`src/rtl/neuron_mac.sv`:
```
// neuron_mac: streaming signed MAC with bias, scaled/saturated into a sigmoid ROM address, result on valid/ready
module neuron_mac #(
  parameter int DATA_WIDTH   = 8,
  parameter int WEIGHT_WIDTH = 8,
  parameter int ACC_WIDTH    = 24,
  parameter int FRAC_SHIFT   = 4,
  parameter int ADDR_WIDTH   = 14
) (
  input  logic                           clk,
  input  logic                           rst_n,
  input  logic                           in_valid,
  output logic                           in_ready,
  input  logic signed [DATA_WIDTH-1:0]   in_data,
  input  logic signed [WEIGHT_WIDTH-1:0] in_weight,
  input  logic                           in_last,
  input  logic signed [ACC_WIDTH-1:0]    bias,
  output logic [ADDR_WIDTH-1:0]          sig_addr,
  input  logic [7:0]                     sig_q,
  output logic                           out_valid,
  input  logic                           out_ready,
  output logic [7:0]                     out_data,
  output logic                           busy
);
  localparam int PW = DATA_WIDTH + WEIGHT_WIDTH;
  localparam logic signed [ACC_WIDTH-1:0] SMAX = {{(ACC_WIDTH-ADDR_WIDTH+1){1'b0}}, {(ADDR_WIDTH-1){1'b1}}};
  localparam logic signed [ACC_WIDTH-1:0] SMIN = ~SMAX;
  typedef enum logic [2:0] {ACC, ADDR, ROM_WAIT, CAPTURE, OUT} state_t;
  state_t state, state_nx;
  logic first, beat;
  logic signed [PW-1:0] prod;
  logic signed [ACC_WIDTH-1:0] acc, prod_ext, acc_sum, shifted;
  logic [ADDR_WIDTH-1:0] sat;
  assign prod     = in_data * in_weight;
  assign prod_ext = {{(ACC_WIDTH-PW){prod[PW-1]}}, prod};
  assign acc_sum  = (first ? bias : acc) + prod_ext;
  assign shifted  = acc >>> FRAC_SHIFT;
  assign sat      = shifted > SMAX ? SMAX[ADDR_WIDTH-1:0] :
                    shifted < SMIN ? SMIN[ADDR_WIDTH-1:0] : shifted[ADDR_WIDTH-1:0];
  assign in_ready = state == ACC;
  assign beat     = in_valid && in_ready;
  assign busy     = state != ACC || !first;
  always_comb begin
    state_nx = state;
    case (state)
      ACC:      state_nx = beat && in_last ? ADDR : ACC;
      ADDR:     state_nx = ROM_WAIT;
      ROM_WAIT: state_nx = CAPTURE;
      CAPTURE:  state_nx = OUT;
      OUT:      state_nx = out_ready ? ACC : OUT;
      default:  state_nx = ACC;
    endcase
  end
  always_ff @(posedge clk or negedge rst_n) begin
    if (!rst_n) state <= ACC;
    else state <= state_nx;
  end
  // Offset-binary address: adding 2^(ADDR_WIDTH-1) is just an MSB flip
  always_ff @(posedge clk or negedge rst_n) begin
    if (!rst_n) begin
      acc       <= '0;
      first     <= 1'b1;
      sig_addr  <= {1'b1, {(ADDR_WIDTH-1){1'b0}}};
      out_data  <= '0;
      out_valid <= 1'b0;
    end else begin
      if (beat) begin
        acc   <= acc_sum;
        first <= 1'b0;
      end
      if (state == ADDR) sig_addr <= {~sat[ADDR_WIDTH-1], sat[ADDR_WIDTH-2:0]};
      if (state == CAPTURE) begin
        out_data  <= sig_q;
        out_valid <= 1'b1;
      end
      if (state == OUT && out_ready) begin
        out_valid <= 1'b0;
        first     <= 1'b1;
      end
    end
  end
endmodule

```
`config.mk`:
```
export PLATFORM = ihp-sg13g2
export DESIGN_NAME = neuron_mac
export DESIGN_NICKNAME = d
export VERILOG_FILES = /design/src/rtl/neuron_mac.sv
export SDC_FILE = /design/constraint.sdc
export NUM_CORES = 1
export LEC_CHECK = 0
export ABC_AREA = 1
export BUFFER_PORTS_ARGS = -buffer_cell sg13g2_buf_2
export CELL_PAD_IN_SITES_DETAIL_PLACEMENT = 1
export CELL_PAD_IN_SITES_GLOBAL_PLACEMENT = 2
export CORE_MARGIN = 22
export CORE_UTILIZATION = 34
export DETAILED_ROUTE_END_ITERATION = 6
export GPL_TIMING_DRIVEN = 0
export PLACE_DENSITY_LB_ADDON = 0.2
export SLEW_MARGIN = 5
export SYNTH_ARGS = -nofsm -noshare
export SYNTH_HDL_FRONTEND = slang
export SYNTH_SLANG_ARGS = --single-unit
```
`constraint.sdc`:
```
create_clock -name clk -period 3 [get_ports clk]
set_input_delay 0.3 -clock clk [delete_from_list [all_inputs] [get_ports clk]]
set_output_delay 0.3 -clock clk [all_outputs]
set_load 0.05 [all_outputs]
```
==> results.sh, run 1 <==
export IMPL_htreeDepth=3
export IMPL_fin_nets=1349
export IMPL_cp_required_ps=3060
export IMPL_synth_ff_type="dfrbpq_1"
export IMPL_clkTransAtPathRegs_ps=30
export IMPL_cpLargestDelayFamily="simple AND/OR/NAND/NOR gates"
export IMPL_drt_iter0_drc=232
export IMPL_placed_cells=1136
export IMPL_cp_start_kind="flop"
export IMPL_cts_tree="built"
export IMPL_r2r_start="first"
export IMPL_cts_hold_buffers=0
export IMPL_first_global_vias=8011
export IMPL_fp_dieArea_mm2=0.05453
export IMPL_area_delta_synth_final_pct=19.86
export IMPL_drc=0
export IMPL_drv_cap=0
export IMPL_holdCritPathClass="input port to flop"
export IMPL_slew_limit_headroom=0.7998
export IMPL_grt_max_degree=9
export IMPL_path_class="flop to flop"
export IMPL_antenna_cells=0
export IMPL_setup_worst_path_start="first"
export IMPL_metal3_length_um=14110
export IMPL_hold_slack_ps=288.7
export IMPL_fmax_mhz=286.7
export IMPL_worst_path_max_fanout=6
export IMPL_n_fill_cell=2741
export IMPL_synth_nets=1097
export IMPL_post_dp_hpwl_um=24120
export IMPL_cp_buffers_inverters=5
export IMPL_tapCellCount=0
export IMPL_rsz0062_at_grt="true"
export IMPL_grt_use_total=0.08101
export IMPL_crit_top_cell="nand2_2"
export IMPL_stdcell_count=1299
export IMPL_portBuffers=61
export IMPL_synth_largest_area_cell="dfrbpq_1"
export IMPL_gp_congestion=0.5483
export IMPL_numClockSinks=51
export IMPL_clk_latency_ps=180
export IMPL_avgViaCountPerCell=5.460
export IMPL_clk_path_buf_depth=2
export IMPL_synthesis_area_mm2=0.01221
export IMPL_vias=7093
export IMPL_fp_dieW_um=233.5
export IMPL_multi_input_area_mm2=0.008560
export IMPL_synthDominantCellAreaShare=0.2046
export IMPL_cts_root_buf="buf_8"
export IMPL_drt_wl_total_um=31450
export IMPL_cp_slowest_cell="xor2_1"
export IMPL_start_util=0.3486
export IMPL_drv_slew=0
export IMPL_violations="setup timing"
export IMPL_syn_inst=1044
export IMPL_avgSynthCellArea_um2=11.70
export IMPL_setup_viol=9
export IMPL_fin_ws_ps=-488.5
export IMPL_cts_made_buffers=9
export IMPL_cp_arrival_ps=3550
export IMPL_die_y_um=233.5
export IMPL_ant_nets=0
export IMPL_synth_distinct_cells=31
export IMPL_synth_top_cells_by_count="157 x nand2_1, 128 x xnor2_1, 120 x inv_1"
export IMPL_worst_pin_slew_ps=501.9
export IMPL_wl_per_cell_um=24.21
export IMPL_antenna_found_initial=0
export IMPL_drv_fanout=0
export IMPL_grt_overflow=0
export IMPL_wl_metal2_um=16880
export IMPL_metal4_length_um=464
export IMPL_ioPinCount=78
export IMPL_end_kind="flop"
export IMPL_final_period_utilization=1.163
export IMPL_final_layout_size_suffix_gt1_frac=0.1486
export IMPL_rows=49
export IMPL_core_mm2=0.03503
export IMPL_holdCritStartpoint="out_ready"
export IMPL_fin_skew_ps=4.767
export IMPL_slowest_delay_ps=210
export IMPL_fin_crit_ps=3489
export IMPL_synth_area_leaders="dfrbpq_1 20%, xnor2_1 15%, nand2_1 9.3%"
export IMPL_placedInstanceArea_mm2=0.01299
export IMPL_drt_first_pass_iters=4
export IMPL_outcome="finished with violations"
export IMPL_ys_seq_elements=51
export IMPL_synthMostInstantiatedCell="nand2_1"
export IMPL_grt_first_pass_wirelength_um=51690
export IMPL_synth_seq_area_share=0.2046
export IMPL_synth_warnings=1
export IMPL_regArea_mm2=0.002500
export IMPL_final_hold_violation_count=0
export IMPL_stdcell_area_mm2=0.01464
[final timing paths]
path	slack [ps]	cells after the start	endpoint
worst max-delay path	-490	33	acc[23]
worst min-delay path	290	2	state[2]
worst max register to register	-490	33	acc[23]
worst min register to register	300	2	sig_addr[1]
max in group asynchronous	1740	5	acc[13]
min in group asynchronous	440	2	state[0]
[layout make-up]
class | count | area share
inverter | 126 | 0.04822
buffer | 36 | 0.04165
timing repair buffer | 241 | 0.1382
sequential | 51 | 0.1708
clock buffer | 9 | 0.01450
multi-input combinational | 831 | 0.5848
clock inverter | 5 | 0.001859
[through the flow]
step	setup TNS, ps	setup slack (ps)	util
2_1_floorplan	-10.51	-10.51	-
3_3_place_gp	-2867	-593.9	0.3644
3_5_place_dp	-6703	-991.4	0.3709
4_1_cts	-3694	-351.6	0.4290
5_1_grt	-5983	-845.4	0.4179
6_report	-2772	-488.5	0.4179
[layout by cell type (no fill, tap or decap)]
cell type and n:
inv_2 5, xnor2_1 128, buf_8 27, buf_16 4
nor2_2 9, inv_1 124, inv_4 2, o21ai_1 62
a22oi_1 3, nor2b_2 1, xor2_1 64, nor2_1 106
buf_1 170, mux2_1 23, nand2b_2 3, nand4_1 2
nor3_1 3, buf_4 4, and2_1 12, dfrbpq_1 50
nand2_1 143, nor4_1 1, nand3b_1 2, a21o_1 5
or2_1 3, nand2_2 45, buf_2 81, mux2_2 1
dfrbpq_2 1, nand2b_1 46, nand3_1 50, a21oi_1 86
a21oi_2 10, nor2b_1 23
[cell families (layout without fill, tap and decap cells)]
logic type,Yosys count,in the layout,synth area share
mux,24,24,0.03566
buf+inv,162,417,0.1058
simple gates,449,449,0.3001
compound gates,166,166,0.1257
xor+xnor,192,192,0.2282
flops,51,51,0.2046
[state kept, by name (all words and copies together), names as in the netlist]
name       cells
acc           24
sig_addr      14
out_data       8
state          3
first          1
out_valid      1
[layer usage]
| metal | vias to the layer above | GRT usage | part of all wire |
|---|---|---|---|
| Metal2 | 3213 | 0.2020 | 0.54 |
| Metal4 | 0 | 0.002416 | 0.015 |
| Metal3 | 76 | 0.1278 | 0.45 |
| Metal1 | 3804 | - | - |
| Metal5 | - | 0 | 0 |
[repair_timing]
item / 4_1_cts / 5_1_grt
pin swaps: 32 / 26
setup endpoints to repair: 13 / 16
gates resized for setup: 36 / 29
hold endpoints to repair: 0 / 0
setup buffers: 224 / 29
Power of run 1 is not shown: default switching activity piles up to over one toggle a cycle in this logic, so the estimate is an artifact.
==> run 2: changes to the inputs <==
--- a/config.mk
+++ b/config.mk
@@ -5,12 +5,11 @@
 export SDC_FILE = /design/constraint.sdc
 export NUM_CORES = 1
 export LEC_CHECK = 0
-export ABC_AREA = 1
 export BUFFER_PORTS_ARGS = -buffer_cell sg13g2_buf_2
 export CELL_PAD_IN_SITES_DETAIL_PLACEMENT = 1
 export CELL_PAD_IN_SITES_GLOBAL_PLACEMENT = 2
 export CORE_MARGIN = 22
-export CORE_UTILIZATION = 34
+export CORE_UTILIZATION = 35
 export DETAILED_ROUTE_END_ITERATION = 6
 export GPL_TIMING_DRIVEN = 0
 export PLACE_DENSITY_LB_ADDON = 0.2
==> run 2 against run 1 <==
The run still ends with setup timing unresolved; cell count grew 8.8%; critical path depth shrank 10; synthesized cell count grew 12%; sequential share of layout area shrank 2.1 points; wire length grew 22%.
==> results.sh, run 2 <==
export IMPL_outcome="finished with violations"
export IMPL_area_delta_synth_final_pct=19.00
export IMPL_holdCritStartpoint="sig_addr[2]"
export IMPL_slowest_delay_ps=200
export IMPL_combPwrFrac=0.772
export IMPL_clk_latency_ps=170
export IMPL_avgViaCountPerCell=6.084
export IMPL_drc=0
export IMPL_grt_use_total=0.08520
export IMPL_cts_root_buf="buf_8"
export IMPL_drv_fanout=0
export IMPL_stdcell_area_mm2=0.01664
export IMPL_tapCellCount=0
export IMPL_rows=52
export IMPL_power_density_mw_per_mm2=505.8
export IMPL_synth_ff_type="dfrbpq_1"
export IMPL_core_mm2=0.03925
export IMPL_cp_slowest_cell="a221oi_1"
export IMPL_fin_skew_ps=2.026
export IMPL_die_y_um=243.9
export IMPL_violations="setup timing"
export IMPL_totalNegativeSetupSlack_ps=-844.1
export IMPL_avgSynthCellArea_um2=11.96
export IMPL_grt_first_pass_wirelength_um=59800
export IMPL_fin_ws_ps=-164.3
export IMPL_syn_inst=1169
export IMPL_gp_congestion=0.4844
export IMPL_seqPwrFrac=0.182
export IMPL_power_switching_mw=3.930
export IMPL_cp_buffers_inverters=5
export IMPL_power_leakage_nw=1366
export IMPL_synth_area_leaders="dfrbpq_1 18%, xnor2_1 14%, o21ai_1 9.5%"
export IMPL_regMostFlops="acc"
export IMPL_first_global_vias=8997
export IMPL_ant_nets=0
export IMPL_drt_first_pass_iters=4
export IMPL_fp_dieW_um=243.9
export IMPL_synth_largest_area_cell="dfrbpq_1"
export IMPL_drt_iter0_drc=366
export IMPL_synthesis_area_mm2=0.01398
export IMPL_clkTransAtPathRegs_ps=30
export IMPL_fp_dieArea_mm2=0.05947
export IMPL_drv_slew=0
export IMPL_holdCritPathClass="flop to flop"
export IMPL_grt_overflow=0
export IMPL_cpLargestDelayFamily="XOR/XNOR gates"
export IMPL_crit_path_cell_trace="buf_2 -> buf_4 -> buf_8 -> and2_1 -> xor2_1 -> xnor2_1 -> xor2_1 -> xnor2_1 -> xnor2_1 -> xnor2_1 -> o21ai_1 -> nand4_1 -> buf_2 -> a22oi_1 -> nor2_2 -> o21ai_1 -> nand3_1 -> o21ai_1 -> buf_2 -> nand2_2 -> a221oi_1 -> or4_1 -> nand3_1"
export IMPL_antenna_found_initial=0
export IMPL_drv_cap=0
export IMPL_largest_reg_flops=24
export IMPL_top_regs="acc x24, sig_addr x14, out_data x8"
export IMPL_vdd_drop_max_v=0.02409
export IMPL_ys_seq_elements=51
export IMPL_switching_share=0.4671
export IMPL_place_ws_ps=-1025
export IMPL_final_cell_mix="167 x buf_1, 146 x nand2_1, 146 x o21ai_1"
export IMPL_numClockSinks=51
export IMPL_cp_start_kind="input port"
export IMPL_start_util=0.3562
export IMPL_synth_nets=1222
export IMPL_final_period_utilization=1.055
export IMPL_cts_made_buffers=9
export IMPL_setup_viol=10
export IMPL_synth_distinct_cells=35
export IMPL_cp_arrival_ps=3220
export IMPL_portBuffers=67
export IMPL_worst_path_max_fanout=8
export IMPL_finish_utilization=0.4239
export IMPL_fin_nets=1463
export IMPL_slew_limit_headroom=0.8840
export IMPL_cp_required_ps=3060
export IMPL_antenna_cells=0
export IMPL_crit_top_cell="xnor2_1"
export IMPL_fmax_mhz=316.0
export IMPL_ioPinCount=78
export IMPL_setup_worst_path_start="in_weight[1]"
export IMPL_htreeDepth=3
export IMPL_vias=8597
export IMPL_synth_warnings=1
export IMPL_end_kind="flop"
export IMPL_path_class="input port to flop"
export IMPL_rsz0062_at_grt="true"
export IMPL_drt_wl_total_um=38210
export IMPL_synthMostInstantiatedCell="nand2_1"
export IMPL_final_layout_size_suffix_gt1_frac=0.1479
export IMPL_worst_pin_slew_ps=290.8
export IMPL_clkPwrFrac=0.047
export IMPL_wl_per_cell_um=27.04
export IMPL_placedInstanceArea_mm2=0.01500
export IMPL_final_hold_violation_count=0
export IMPL_synth_top_cells_by_count="161 x nand2_1, 146 x o21ai_1, 135 x xnor2_1"
export IMPL_cts_tree="built"
export IMPL_final_common_cell="buf_1"
export IMPL_r2r_start="first"
export IMPL_synth_seq_area_share=0.1787
export IMPL_synthDominantCellAreaShare=0.1787
export IMPL_fin_crit_ps=3164
export IMPL_clk_path_buf_depth=2
export IMPL_post_dp_hpwl_um=31360
export IMPL_internal_power_mw=4.483
export IMPL_grt_max_degree=9
[run 2: changes by cell type after synthesis, sizes merged, moves of 21 or more]
| cell | before | now |
|---|---|---|
| a21o | 5 | 32 |
| buf | 36 | 79 |
| o21ai | 62 | 146 |
| nand3 | 50 | 21 |
| and2 | 12 | 43 |
| a22oi | 3 | 24 |
| nor2 | 115 | 89 |
| nor3 | 3 | 24 |
| inv | 126 | 29 |
| nand2 | 188 | 166 |
[run 2: final cells by class]
class / count / area [um2]
timing repair buffer: 237 / 2270
clock buffer: 9 / 212.3
clock inverter: 5 / 27.22
fill: 2992 / 22610
sequential: 51 / 2500
inverter: 29 / 159.7
buffer: 72 / 731.2
multi-input combinational: 1010 / 10740
[run 2: tightest hold or removal path: stages (launching register included)]
cell	delay [ps]
dfrbpq_1	170
nand2_1	40
o21ai_1	40
[run 2: cell families (layout without fill, tap and decap cells)]
kind of cell / after synthesis / in the layout / share of synthesized area
AO/OA/AOI/OAI: 314 / 314 / 0.2233
XOR/XNOR: 183 / 183 / 0.1900
AND/OR/NAND/NOR: 470 / 470 / 0.2843
multiplexers: 43 / 43 / 0.05723
buffers and inverters: 108 / 352 / 0.06645
flip-flops: 51 / 51 / 0.1787
[run 2: repair_timing]
action | CTS | global route
hold buffers | 0 | 0
pin swaps | 101 | 34
setup endpoints to repair | 15 | 13
setup buffers | 104 | 15
resized for setup | 126 | 17
[run 2: metal layers]
layer | up-vias | part of all wire | GRT usage | wire length (um)
Metal1 | 4521 | - | - | -
Metal3 | 113 | 0.44 | 0.1350 | 16930
Metal2 | 3963 | 0.53 | 0.2145 | 20410
Metal5 | - | 0 | 0 | 0
Metal4 | 0 | 0.023 | 0 | 874
[run 2: power by group through the flow]
stage                     combinational [mW]  clock (mW)  sequential (mW)
after global placement                  5.62           0             1.53
after CTS                               6.26       0.403             1.53
after detailed placement                5.75           0             1.54
final                                   6.49       0.393             1.53
after global routing                    7.21       0.427             1.56
after floorplan                         4.33           0             1.72
[run 2: worst paths after layout]
kind | endpoint | cells after the start | slack (ps)
worst max-delay path | acc[21] | 23 | -160
worst min-delay path | sig_addr[2] | 2 | 280
worst max register to register | acc[21] | 23 | -140
worst min register to register | sig_addr[2] | 2 | 280
max in group asynchronous | out_data[1] | 4 | 1870
min in group asynchronous | sig_addr[11] | 2 | 480
[run 2: per-stage QoR]
stage | hold WS (ps) | power [mW] | instances
after floorplan | 262.5 | 6.046 | 1169
after global placement | 271.5 | 7.147 | 1236
after detailed placement | 277.2 | 7.287 | 1293
after CTS | 285.4 | 8.198 | 1402
after global routing | 303.8 | 9.195 | 1413
final | 282.1 | 8.415 | 1413
(Power assumes the default switching activity.)
==> run 3: changes to the inputs <==
--- a/config.mk
+++ b/config.mk
@@ -12,7 +12,7 @@
 export CORE_UTILIZATION = 35
 export DETAILED_ROUTE_END_ITERATION = 6
 export GPL_TIMING_DRIVEN = 0
-export PLACE_DENSITY_LB_ADDON = 0.2
+export PLACE_DENSITY_LB_ADDON = 0.1
 export SLEW_MARGIN = 5
 export SYNTH_ARGS = -nofsm -noshare
 export SYNTH_HDL_FRONTEND = slang
==> run 3 against run 2 <==
The flow still finishes with violations (setup timing); sequential power about the same; total power increased by 1.8%; sequential share of layout area decreased by 0.14 points; setup slack got worse by 14 ps; combinational power increased by 2%; wire length increased by 2.7%; clock-buffer cell count unchanged; first-iteration DRC count increased by 35%; critical path depth increased by 2; via count increased by 1.2%; largest power group unchanged.
==> results.sh, run 3 (same netlist as run 2, synthesis figures left out) <==
export IMPL_outcome="finished with violations"
export IMPL_violations="setup timing"
export IMPL_rows=52
export IMPL_final_hold_violation_count=0
export IMPL_htreeDepth=3
export IMPL_placedInstanceArea_mm2=0.01501
export IMPL_end_kind="flop"
export IMPL_largest_reg_flops=24
export IMPL_tapCellCount=0
export IMPL_regArea_mm2=0.002500
export IMPL_totalNegativeSetupSlack_ps=-954.4
export IMPL_start_util=0.3562
export IMPL_gp_congestion=0.4809
export IMPL_final_period_utilization=1.059
export IMPL_drt_wl_total_um=39250
export IMPL_regMostFlops="acc"
export IMPL_final_cell_mix="177 x buf_1, 146 x nand2_1, 146 x o21ai_1"
export IMPL_fp_dieArea_mm2=0.05947
export IMPL_holdCritPathClass="flop to flop"
export IMPL_drt_iter0_drc=495
export IMPL_worst_path_max_fanout=8
export IMPL_wl_per_cell_um=27.43
export IMPL_numClockSinks=51
export IMPL_grt_first_pass_wirelength_um=60410
export IMPL_grt_use_total=0.08662
export IMPL_worst_pin_slew_ps=312.6
export IMPL_core_mm2=0.03925
export IMPL_final_common_cell="buf_1"
export IMPL_metal4_length_um=759
export IMPL_drv_cap=0
export IMPL_drv_slew=0
export IMPL_drc=0
export IMPL_cp_required_ps=3050
export IMPL_drv_fanout=0
export IMPL_setup_viol=9
export IMPL_crit_top_cell="o21ai_1"
export IMPL_avgViaCountPerCell=6.078
export IMPL_cts_root_buf="buf_8"
export IMPL_rsz0062_at_grt="true"
export IMPL_clkTransAtPathRegs_ps=30
export IMPL_cp_slowest_cell="o21ai_1"
export IMPL_cp_arrival_ps=3220
export IMPL_portBuffers=67
export IMPL_metal3_length_um=17070
export IMPL_vias=8698
export IMPL_clk_latency_ps=170
export IMPL_hold_slack_ps=283.5
export IMPL_path_class="input port to flop"
export IMPL_fin_ws_ps=-178.4
export IMPL_fp_dieW_um=243.9
export IMPL_die_y_um=243.9
export IMPL_multi_input_area_mm2=0.01073
export IMPL_n_fill_cell=3036
export IMPL_slowest_delay_ps=170
export IMPL_fin_crit_ps=3178
export IMPL_post_dp_hpwl_um=31550
export IMPL_cp_start_kind="input port"
export IMPL_cts_made_buffers=9
export IMPL_area_delta_synth_final_pct=20.15
export IMPL_grt_max_degree=9
export IMPL_stdcell_area_mm2=0.01680
export IMPL_antenna_cells=0
export IMPL_drt_first_pass_iters=4
export IMPL_first_global_vias=9009
export IMPL_ioPinCount=78
export IMPL_power_density_mw_per_mm2=509.9
export IMPL_ant_nets=0
export IMPL_fin_nets=1481
export IMPL_top_regs="acc x24, sig_addr x14, out_data x8"
export IMPL_power_mw=8.566
export IMPL_slew_limit_headroom=0.8753
export IMPL_fin_skew_ps=2.319
export IMPL_vdd_drop_max_v=0.02857
export IMPL_place_ws_ps=-1045
export IMPL_cts_tree="built"
export IMPL_grt_overflow=0
export IMPL_antenna_found_initial=0
export IMPL_wl_metal2_um=21390
export IMPL_final_layout_size_suffix_gt1_frac=0.1509
export IMPL_power_leakage_nw=1343
export IMPL_clk_path_buf_depth=2
export IMPL_fmax_mhz=314.6
==> run 3: cell count changes in the layout (fill, tap and decap cells not counted), sizes merged <==
cell,before,now
buf,318,336
==> run 3: metrics by stage <==
step | std cells | util
final | 1431 | 0.4280
after global routing | 1431 | 0.4280
after global placement | 1236 | 0.3717
after CTS | 1424 | 0.4255
after detailed placement | 1294 | 0.3824
after floorplan | 1169 | -
==> run 3: cell type report <==
cell class	instances	area share
inverter	29	0.009504
timing repair buffer	256	0.1433
buffer	71	0.04525
sequential	51	0.1488
multi-input combinational	1010	0.6388
clock inverter	5	0.001620
clock buffer	9	0.01264
==> run 3: per-layer routing <==
layer,vias to the layer above,GRT usage,share of wire
Metal1,4544,-,-
Metal2,4038,0.2210,0.54
Metal3,112,0.1349,0.43
Metal4,4,0,0.019
Metal5,-,0,0.00092
==> run 3: worst max-delay path, delay by kind of cell <==
family / cells / cell delay [ps]
muxes: 1 / 110
and+or+nand+nor: 6 / 760
buffers and inverters: 7 / 660
AOI/OAI and AO/OA: 6 / 670
xor gates and xnor gates: 5 / 700
==> run 3: repair_timing <==
action | in CTS | in global routing
setup endpoints to repair | 13 | 15
gates resized for setup | 128 | 11
setup buffers | 124 | 23
hold endpoints to repair | 0 | 0
hold buffers | 0 | 0
pin swaps | 88 | 36
==> run 3: final timing paths <==
kind	startpoint	to	slack [ps]	cells past startpoint
max	in_weight[1]	acc[23]	-180	25
min	sig_addr[10]	sig_addr[10]	280	2
max reg2reg	first	acc[23]	-170	23
min reg2reg	sig_addr[10]	sig_addr[10]	280	2
max in group asynchronous	rst_n	state[2]	2000	4
min in group asynchronous	rst_n	first	610	3
==> run 3: power by group <==
group	switching (mW)	internal, mW	total, mW
Clock	0.174	0.226	0.401
Combinational	3.71	2.93	6.64
Sequential	0.134	1.39	1.53
